$ cat config.mk
export PLATFORM = ihp-sg13g2
export DESIGN_NAME = array_refresh_burst
export DESIGN_NICKNAME = d
export VERILOG_FILES = /design/src/rtl/array_refresh_burst.sv
export SDC_FILE = /design/constraint.sdc
export NUM_CORES = 1
export LEC_CHECK = 0
export BUFFER_PORTS_ARGS = -buffer_cell sg13g2_buf_2
export CORE_UTILIZATION = 52
export DETAILED_ROUTE_END_ITERATION = 8
export PLACE_DENSITY = 0.88
export SETUP_SLACK_MARGIN = 0.05
export SLEW_MARGIN = 20
export SYNTH_ARGS = -nofsm -noshare
export SYNTH_HDL_FRONTEND = slang
export SYNTH_SLANG_ARGS = --single-unit
$ cat constraint.sdc
create_clock -name clk -period 1.2 [get_ports clk]
set_input_delay 0.24 -clock clk [delete_from_list [all_inputs] [get_ports clk]]
set_output_delay 0.24 -clock clk [all_outputs]
set_load 0.05 [all_outputs]
$ cat src/rtl/array_refresh_burst.sv
// array_refresh_burst: multi-bank burst refresh sequencer.
// One start request issues a configurable number of row activations
// (ACT -> tRAS with selected banks' cs_n low -> tRP precharge) to the
// banks in the latched mask. The row pointer persists across bursts and
// wraps at the latched row limit.
// Optional feature macro: ARRAY_RF_ABORT_EN adds array_rf_abort and
// array_rf_aborted for early burst termination.
module array_refresh_burst #(
    parameter int ARRAY_ROW_ADDR_WIDTH = 16,
    parameter int NUM_BANKS            = 4,
    parameter int RF_ROWS_WIDTH        = 8
) (
    input  logic                            clk,
    input  logic                            rst_n,
    input  logic                            array_rf_start,
    input  logic [RF_ROWS_WIDTH-1:0]        array_rf_rows,
    input  logic [NUM_BANKS-1:0]            array_rf_bank_mask,
    input  logic [ARRAY_ROW_ADDR_WIDTH-1:0] array_row_max,
    input  logic [7:0]                      array_tRAS,
    input  logic [7:0]                      array_tRP,
`ifdef ARRAY_RF_ABORT_EN
    input  logic                            array_rf_abort,
    output logic                            array_rf_aborted,
`endif
    output logic                            array_rf_busy,
    output logic                            array_rf_done,
    output logic [NUM_BANKS-1:0]            array_cs_n,
    output logic [ARRAY_ROW_ADDR_WIDTH-1:0] array_raddr
);

    localparam int W = ARRAY_ROW_ADDR_WIDTH;
    localparam logic [W-1:0]             PTR_ONE  = 1;
    localparam logic [RF_ROWS_WIDTH-1:0] ROWS_ONE = 1;

    typedef enum logic [2:0] {IDLE, ACT, TRAS, TRP, DONE} state_t;

    state_t                   state;
    logic [RF_ROWS_WIDTH-1:0] rows_left;
    logic [NUM_BANKS-1:0]     mask_q;
    logic [W-1:0]             row_max_q;
    logic [7:0]               tras_m1;   // tRAS_eff - 1
    logic [7:0]               trp_m1;    // tRP_eff - 1
    logic [7:0]               cnt;       // shared tRAS / tRP down-counter
    logic [W-1:0]             row_ptr;
    logic [W-1:0]             row_ptr_nxt;
    logic                     stop_now;  // end burst after the current row
`ifdef ARRAY_RF_ABORT_EN
    logic                     abort_pend;
`endif

    // Pointer advance: wrap at the latched limit; if the limit was lowered
    // below the pointer, plain increment wraps naturally at 2^W.
    assign row_ptr_nxt = (row_ptr == row_max_q) ? '0 : row_ptr + PTR_ONE;
    assign array_raddr = row_ptr;

`ifdef ARRAY_RF_ABORT_EN
    assign stop_now = abort_pend | array_rf_abort;
`else
    assign stop_now = 1'b0;
`endif

    // Sequencer FSM with registered outputs.
    always_ff @(posedge clk or negedge rst_n) begin
        if (!rst_n) begin
            state         <= IDLE;
            rows_left     <= '0;
            mask_q        <= '0;
            row_max_q     <= '0;
            tras_m1       <= '0;
            trp_m1        <= '0;
            cnt           <= '0;
            row_ptr       <= '0;
            array_rf_busy <= 1'b0;
            array_rf_done <= 1'b0;
            array_cs_n    <= '1;
`ifdef ARRAY_RF_ABORT_EN
            abort_pend       <= 1'b0;
            array_rf_aborted <= 1'b0;
`endif
        end else begin
            case (state)
                IDLE: begin
                    array_rf_busy <= 1'b0;
                    array_rf_done <= 1'b0;
                    array_cs_n    <= '1;
                    if (array_rf_start) begin
                        rows_left     <= array_rf_rows;
                        mask_q        <= array_rf_bank_mask;
                        row_max_q     <= array_row_max;
                        tras_m1       <= (array_tRAS == 8'd0) ? 8'd0 : array_tRAS - 8'd1;
                        trp_m1        <= (array_tRP  == 8'd0) ? 8'd0 : array_tRP  - 8'd1;
                        array_rf_busy <= 1'b1;
`ifdef ARRAY_RF_ABORT_EN
                        abort_pend    <= 1'b0;
`endif
                        // Empty burst: no activation, pointer untouched.
                        if (array_rf_rows == '0 || array_rf_bank_mask == '0) begin
                            state         <= DONE;
                            array_rf_done <= 1'b1;
                        end else begin
                            state <= ACT;
                        end
                    end
                end

                ACT: begin
`ifdef ARRAY_RF_ABORT_EN
                    if (array_rf_abort) begin
                        state            <= DONE;
                        array_rf_done    <= 1'b1;
                        array_rf_aborted <= 1'b1;
                    end else
`endif
                    begin
                        array_cs_n <= ~mask_q;
                        cnt        <= tras_m1;
                        state      <= TRAS;
                    end
                end

                TRAS: begin
`ifdef ARRAY_RF_ABORT_EN
                    if (array_rf_abort) abort_pend <= 1'b1;
`endif
                    if (cnt == 8'd0) begin
                        // Address moves only here, with cs_n going high.
                        array_cs_n <= '1;
                        cnt        <= trp_m1;
                        rows_left  <= rows_left - ROWS_ONE;
                        row_ptr    <= row_ptr_nxt;
                        state      <= TRP;
                    end else begin
                        cnt <= cnt - 8'd1;
                    end
                end

                TRP: begin
`ifdef ARRAY_RF_ABORT_EN
                    if (array_rf_abort) abort_pend <= 1'b1;
`endif
                    if (cnt == 8'd0) begin
                        if (rows_left == '0 || stop_now) begin
                            state         <= DONE;
                            array_rf_done <= 1'b1;
`ifdef ARRAY_RF_ABORT_EN
                            // Early end only if rows were actually skipped.
                            array_rf_aborted <= (rows_left != '0);
`endif
                        end else begin
                            state <= ACT;
                        end
                    end else begin
                        cnt <= cnt - 8'd1;
                    end
                end

                DONE: begin
                    array_rf_done <= 1'b0;
                    array_rf_busy <= 1'b0;
`ifdef ARRAY_RF_ABORT_EN
                    array_rf_aborted <= 1'b0;
                    abort_pend       <= 1'b0;
`endif
                    state <= IDLE;
                end

                default: state <= IDLE;
            endcase
        end
    end

endmodule
==> results of run 1 <==
-- critical path, delay by kind of cell (launching register included) --
kind | cells | cell delay [ps]
compound gates | 2 | 140
buf+inv | 2 | 260
flops | 1 | 200
simple gates | 3 | 440
-- cells by family after synthesis --
kind of cell	Yosys count
and+or+nand+nor	168
AOI/OAI and AO/OA	94
DFF	77
buffers and inverters	54
xor gates and xnor gates	32
muxes	21
-- metal layers --
metal,track usage (%),routed length (um),vias to the layer above,part of all wire (%)
Metal3,12.5,6320,99,42
Metal4,0.132,584,0,3.9
Metal2,22.2,8060,1685,54
Metal5,0,0,-,0
Metal1,-,-,1912,-
-- final timing paths --
check / to / slack (ps)
worst max-delay path: cnt[5] / 30
worst min-delay path: tras_m1[0] / 80
worst max register to register: cnt[5] / 30
worst min register to register: trp_m1[3] / 290
max in group asynchronous: row_max_q[0] / 690
min in group asynchronous: tras_m1[3] / 180
-- sequential cells by signal, indices dropped and copies added, names as in the netlist --
name,flops
tras_m1,8
array_raddr,16
mask_q,4
cnt,8
state,3
rows_left,8
trp_m1,8
array_rf_busy,1
array_cs_n,4
array_rf_done,1
row_max_q,16
-- through the flow --
stage               setup WS (ps)  util [%]  TNS, ps  instances  total power [uW]
finish                       26.2      65.8        0        598              9340
global route                -67.1      65.8     -519        598              9830
CTS                          31.0      64.4        0        590              9250
detailed placement          -33.4      60.2     -225        550              7370
global placement             5.06      60.2        0        550              7240
floorplan                   -11.8         -    -25.1        446              6700
-- synthesized netlist by cell type, drive strengths merged (2+ instances only) --
library cell / instances
buf: 35
nand2: 31
a22oi: 10
a221oi: 5
xor2: 18
or3: 2
or2: 4
nand4: 7
xnor2: 14
nor2b: 6
a21oi: 20
nor4: 21
or4: 4
inv: 19
nor3: 19
nand3: 9
dfrbpq: 77
and2: 11
and4: 4
nand2b: 7
nor2: 41
mux2: 21
o21ai: 59
-- cell type report --
class	count	area [um2]
inverter	19	103
multi-input combinational	315	3410
timing repair buffer	157	1460
clock buffer	27	464
sequential	77	3810
fill	669	4800
clock inverter	3	16.3
-- layout by cell type (no fill, tap or decap), types with 8 or more instances in the layout --
cell      instances
nor4_2            8
inv_1            22
dfrbpq_2         19
xor2_1           18
buf_1            61
nand2_1          27
nor2_1           35
nand3_1           9
o21ai_1          59
mux2_1           21
dfrbpq_1         58
a21oi_1          17
xnor2_1          14
a22oi_1          10
buf_8            20
and2_1            9
buf_2            90
nor4_1           13
buf_4            13
nor3_1           16
-- power by group --
part,internal (uW),switching [uW]
Clock,1110,712
Combinational,1060,1300
Sequential,4770,395
Total,6940,2410
-- repair_timing --
item | CTS | global route
hold buffers | 0 | 0
hold endpoints to repair | 0 | 0
endpoints found under the setup margin | 39 | 75
setup buffers | 10 | 8
resized for setup | 10 | 32
cloned | 0 | 0
pin swaps | 13 | 20
==> results.yml, run 1 <==
logic_synthesis:
  synth_fp_nets: 493
  yosys_warnings: 1
  synth_comb_area_leader: "simple AND/OR/NAND/NOR gates"
  synth_top_area_share_pct: 49.8
  netlist_instances: 446
  synth_ff_type: "dfrbpq_1"
  synth-compound-area-share_pct: 11.9
  synthSimpleGateAreaFrac_pct: 20.9
  synth_xor_area_share_pct: 6.13
  syn_avg_cell_area_um2: 17.0
  yosysUniqueCellTypes: 32
  synthMuxAreaShare_pct: 5.03
  syn_area_um2: 7570
  synthTopCellsByArea: "dfrbpq_1, o21ai_1, mux2_1"
  seq_area_frac_synth_pct: 49.8
  ys_seq_elements: 77
  yosysTopAreaCell: "dfrbpq_1"
sta:
  maxSlewViolCount: 0
  final-hold-violation-count: 0
  skew_ps: 5.66
  whs_ps: 82.0
  tightest_slew_ps: 229
  relSlewSlack_pct: 90.9
  min_period_ps: 1170
  rsz0062_at_grt: "yes"
  clock.fmax_mhz: 852
  setup_violations: 0
  finalCritPeriodShare_pct: 97.8
  drv_fanout: 1
floorplanning:
  pin_count: 69
  core_area_um2: 14100
  die_h_um: 156
  initial_core_util_pct: 53.9
  die_w_um: 156
  die_area_um2: 24200
  nWellTaps: 0
  rows: 31
place:
  gp_congestion: 0.494
  io_buffers: 68
  dp_hpwl_um: 11300
  place_area_um2: 8460
layout:
  num-nets-final: 634
  diodes: 0
  final_area_um2: 9260
  syn_to_final_growth_pct: 22.3
  drive_above_1_share_pct: 28.3
min_path:
  min-delay-start: "array_tRAS[0]"
  holdPathStages: 2
  hold_class: "in -> reg"
power:
  power_density_nw_per_um2: 1010
  power_leakage_uw: 0.366
  ir_drop_mv: 10.9
worst_setup_path:
  startpoint_type: "flip-flop"
  crit_fanout: 8
  path_cells: "nor4_2 -> buf_2 -> nand4_1 -> nand2_2 -> buf_4 -> o21ai_1 -> o21ai_1"
  cp_slowest_stage_delay_ps: 200
  path_class: "reg -> reg"
  cp-end-kind: "flip-flop"
  reg2reg_from: "cnt[7]"
  crit_path_frequent_cell: "o21ai_1"
  r2r_cells: 7
  required_ps: 1400
  cp-startpoint: "cnt[7]"
  cp.arrival_ps: 1380
  cp_slowest_cell: "dfrbpq_2"
routing:
  drcViolationCount: 0
  vias: 3696
  first_pass_iters: 4
  wire_per_inst_um: 25.0
  drt-initial-drc-count: 284
  totalWireLength_um: 15000
  antenna_left: 0
  drt-vias-per-instance: 6.18
clocking:
  root_buffer: "buf_4"
  cts.sinks: 77
  insertion_delay_ps: 340
  cts_buffer_depth: 2
  cts_tree: "done"
  numCtsBuffers: 17
  htree_levels: 4
  clkTransAtPathRegs_ps: 40
global_route:
  grt_pass1_wl_um: 23400
  grt-ovfl-total: 0
  grt.total_usage_pct: 8.42
  grt_max_degree: 17
  antenna_found_initial: 0
  first_global_vias: 3705
outcome:
  violations: "max-fanout violations"
  status: "finished, violations left"
job:
  max_cap_violations: 0
Power figures use the tool's default switching activity.
==> run 2: changes to the inputs <==
Settings changed: CORE_ASPECT_RATIO from default to 1.75.
==> results.yml, run 2 (synthesis results as in run 1) <==
routing:
  totalWireLength_um: 16200
  drt-initial-drc-count: 313
  vias: 3805
  first_pass_iters: 4
  drt-vias-per-instance: 6.35
  antenna_left: 0
  wire_per_inst_um: 27.0
  drcViolationCount: 0
floorplanning:
  die_h_um: 195
  pin_count: 69
  core_area_um2: 14100
  rows: 41
  initial_core_util_pct: 53.9
  nWellTaps: 0
  die_area_um2: 24600
  die_w_um: 126
worst_setup_path:
  path_cells: "xor2_1 -> nor4_2 -> buf_2 -> nand4_1 -> nor2_2 -> buf_8 -> nor2_2"
  cp-end-kind: "flip-flop"
  cp-startpoint: "array_raddr[10]"
  required_ps: 1370
  r2r_cells: 7
  path_class: "reg -> reg"
  cp_slowest_cell: "nand4_1"
  rrSetupSlack_ps: -30
  reg2reg_from: "array_raddr[10]"
  cp.arrival_ps: 1410
  r2r_end: "array_raddr[13]"
  crit_fanout: 8
  critPathCapture: "array_raddr[13]"
  cp_slowest_stage_delay_ps: 210
  crit_path_frequent_cell: "nor2_2"
  startpoint_type: "flip-flop"
global_route:
  grt_pass1_wl_um: 24800
  grt.total_usage_pct: 9.09
  grt-ovfl-total: 0
  grt_max_degree: 17
  first_global_vias: 3717
  antenna_found_initial: 0
clocking:
  cts_buffer_depth: 2
  cts_hold_buf: 0
  htree_levels: 4
  root_buffer: "buf_8"
  numCtsBuffers: 17
  cts.sinks: 77
  clkTransAtPathRegs_ps: 30
  insertion_delay_ps: 300
  cts_tree: "done"
layout:
  drive_above_1_share_pct: 28.2
  final_cell_mix: "buf_2, buf_1, o21ai_1"
  final_common_cell: "buf_2"
  num-nets-final: 633
  syn_to_final_growth_pct: 28.3
  final_area_um2: 9720
  diodes: 0
power:
  power_leakage_uw: 0.356
  power_density_nw_per_um2: 1100
  switchingPower_uw: 2670
  power_uw: 10700
  clkPwrFrac_pct: 27.9
  p_int_uw: 8000
  switching_share_pct: 25.0
  seqPwrFrac_pct: 48.7
  ir_drop_mv: 11.3
  pwr-share-comb_pct: 23.4
job:
  max_cap_violations: 0
sta:
  relSlewSlack_pct: 90.5
  clock.fmax_mhz: 811
  drv_fanout: 1
  setup_violations: 19
  finalCritPeriodShare_pct: 103
  layout_setup_ws_ps: -33.1
  min_period_ps: 1230
  final-hold-violation-count: 0
  fin_tns_setup_ps: -429
  tightest_slew_ps: 239
  rsz0062_at_grt: "yes"
  maxSlewViolCount: 0
  skew_ps: 7.34
place:
  gp_congestion: 0.539
  io_buffers: 68
  dp_hpwl_um: 12000
  place_area_um2: 8520
outcome:
  violations: "max-fanout violations, negative setup slack"
  status: "finished, violations left"
min_path:
  hold_class: "in -> reg"
  min-delay-start: "array_tRP[0]"
-- run 2: cell count changes in the layout (fill, tap and decap cells not counted), moves of 5 or more --
cell,before,now
buf_1,61,70
buf_16,0,16
buf_2,90,85
buf_4,13,3
buf_8,20,11
nor4_1,13,7
nor4_2,8,14
-- run 2: worst max-delay path, delay by kind of cell, from the launching register on --
| kind | cells | cell delay, ps |
|---|---|---|
| buffers and inverters | 2 | 230 |
| XOR/XNOR | 1 | 110 |
| AND/OR/NAND/NOR | 4 | 570 |
| flip-flops | 1 | 190 |
-- run 2: final cells by class --
cell class | count | area [um2]
sequential | 77 | 3810
clock inverter | 3 | 16.3
multi-input combinational | 315 | 3480
timing repair buffer | 156 | 1470
clock buffer | 29 | 836
inverter | 19 | 105
fill | 609 | 4340
-- run 2: how the worst min path moves through the flow --
stage | to | slack [ps] | cells after the start
detailed placement | trp_m1[6] | 280 | 2
global placement | trp_m1[6] | 280 | 2
finish | trp_m1[0] | 130 | 2
CTS | trp_m1[0] | 110 | 2
global route | row_max_q[1] | 100 | 2
floorplan | trp_m1[2] | 260 | 2
-- run 2: per-stage QoR --
stage	instances	setup WS [ps]	utilization [%]	hold WS, ps
floorplan	446	-11.8	-	260
global placement	559	9.25	60.6	275
global route	599	-148	69.1	95.2
CTS	593	48.6	67.3	110
detailed placement	559	-29.9	60.6	280
finish	599	-33.1	69.1	126
-- run 2: power by group through the flow --
stage               sequential (uW)  clock (uW)  combinational [uW]
floorplan                      5150           0                1550
global placement               5170           0                2160
detailed placement             5210           0                2250
CTS                            5180        3020                2340
global route                   5260        3130                2740
finish                         5200        2980                2500
-- run 2: timing repair --
action | 4_1_cts | 5_1_grt
setup buffers | 2 | 7
resized for setup | 12 | 41
pin swaps | 5 | 28
hold endpoints to repair | 0 | 0
setup endpoints to repair | 35 | 68
cloned | 0 | 0
-- run 2: layer usage --
metal	global-route usage (%)	routed length, um	up-vias
Metal3	10.7	5420	185
Metal5	0	0	-
Metal4	1.21	1300	0
Metal2	26.3	9440	1695
Metal1	-	-	1925
==> run 3: changes to the inputs <==
Settings changed: ABC_CLOCK_PERIOD_IN_PS from default to 1200, BUFFER_PORTS_ARGS -buffer_cell sg13g2_buf_2 to -buffer_cell sg13g2_buf_1, CORE_ASPECT_RATIO 1.75 to 0.5.
==> results.yml, run 3 (synthesis results as in run 1) <==
outcome:
  status: "finished, violations left"
  violations: "max-fanout violations, negative setup slack"
layout:
  drive_above_1_share_pct: 18.1
  fillers: 595
  diodes: 0
  syn_to_final_growth_pct: 30.3
  regArea_um2: 3800
  multi_input_area_um2: 3500
  final_common_cell: "buf_1"
  final_cell_mix: "buf_1, o21ai_1, dfrbpq_1"
  num-nets-final: 665
  final_area_um2: 9870
global_route:
  grt-ovfl-total: 0
  antenna_found_initial: 0
  grt.total_usage_pct: 8.75
  first_global_vias: 3804
  grt_pass1_wl_um: 24900
  grt_max_degree: 17
routing:
  first_pass_iters: 4
  totalWireLength_um: 17000
  antenna_left: 0
  drcViolationCount: 0
  wire_per_inst_um: 26.9
  drt-vias-per-instance: 6.28
  vias: 3960
  drt-initial-drc-count: 329
  drt-metal2-wl_um: 9060
  metal4WireLength_um: 751
  wl_metal3_um: 7170
clocking:
  insertion_delay_ps: 300
  numCtsBuffers: 17
  cts.sinks: 77
  root_buffer: "buf_8"
  clkTransAtPathRegs_ps: 30
  htree_levels: 4
  cts_buffer_depth: 2
  cts_tree: "done"
floorplanning:
  die_w_um: 206
  die_h_um: 120
  core_area_um2: 14200
  nWellTaps: 0
  die_area_um2: 24700
  initial_core_util_pct: 53.4
  rows: 22
  pin_count: 69
place:
  io_buffers: 68
  gp_congestion: 0.482
  place_area_um2: 8420
  dp_hpwl_um: 11700
job:
  max_cap_violations: 0
power:
  power_uw: 10700
  power_density_nw_per_um2: 1090
  power_leakage_uw: 0.357
  ir_drop_mv: 32.7
min_path:
  hold_class: "in -> reg"
sta:
  fin_tns_setup_ps: -47.3
  rsz0062_at_grt: "yes"
  skew_ps: 16.1
  drv_fanout: 1
  tightest_slew_ps: 257
  final-hold-violation-count: 0
  min_period_ps: 1220
  clock.fmax_mhz: 817
  layout_setup_ws_ps: -23.7
  setup_violations: 2
  finalCritPeriodShare_pct: 102
  relSlewSlack_pct: 89.8
  maxSlewViolCount: 0
worst_setup_path:
  crit_fanout: 8
  cp.arrival_ps: 1400
  cp-end-kind: "flip-flop"
  required_ps: 1380
  path_class: "reg -> reg"
  startpoint_type: "flip-flop"
-- run 3: cell types whose count changed in the layout (fill, tap and decap cells not counted), sizes merged --
| cell | change |
|---|---|
| buf | +32 |
-- run 3: critical path, cell delays in order, from the launching register on --
cell and delay [ps]:
dfrbpq_2 190, buf_2 100, and4_1 180, nand4_1 140, buf_4 140, nor4_2 170, xnor2_1 120, nor2_1 70
-- run 3: power by group --
| group | switching, uW | total [uW] | internal (uW) |
|---|---|---|---|
| combinational | 1430 | 2530 | 1110 |
| sequential | 409 | 5180 | 4780 |
| clock | 890 | 3000 | 2110 |
-- run 3: final cells by class --
class,instances,area share [%]
Clock buffer,29,8.47
Clock inverter,3,0.165
Inverter,19,1.05
Multi-Input combinational cell,315,35.4
Sequential cell,77,38.5
Timing Repair Buffer,188,16.3
-- run 3: metrics by stage --
stage | std cells | setup WS (ps) | hold slack, ps | util, %
final | 631 | -23.7 | 123 | 69.7
after global placement | 566 | 47.7 | 274 | 59.4
after detailed placement | 566 | -56.8 | 280 | 59.4
after floorplan | 446 | -11.8 | 260 | -
after global routing | 631 | -93.2 | 81.0 | 69.7
after CTS | 605 | 31.5 | 119 | 66.2
-- run 3: layer usage --
metal   part of all wire [%]  up-vias  GRT usage (%)
Metal2                    53     1847           22.8
Metal4                   4.4        2              0
Metal5                 0.029        -              0
Metal1                     -     1973              -
Metal3                    42      138           13.4
-- run 3: timing repair --
item / in CTS / in global routing
setup endpoints to repair: 23 / 80
setup buffers: 7 / 28
resized for setup: 13 / 55
hold buffers: 0 / 0
pin swaps: 6 / 48
endpoints found under the hold margin: 0 / 0
-- run 3: worst paths after layout --
kind | startpoint | endpoint | slack [ps] | cells after the start
worst max-delay path | array_raddr[2] | array_raddr[15] | -20 | 7
worst min-delay path | array_row_max[12] | row_max_q[12] | 120 | 2
worst max register to register | array_raddr[2] | array_raddr[15] | -20 | 7
worst min register to register | tras_m1[5] | tras_m1[5] | 280 | 2
max in group asynchronous | rst_n | trp_m1[7] | 520 | 3
min in group asynchronous | rst_n | mask_q[2] | 350 | 2
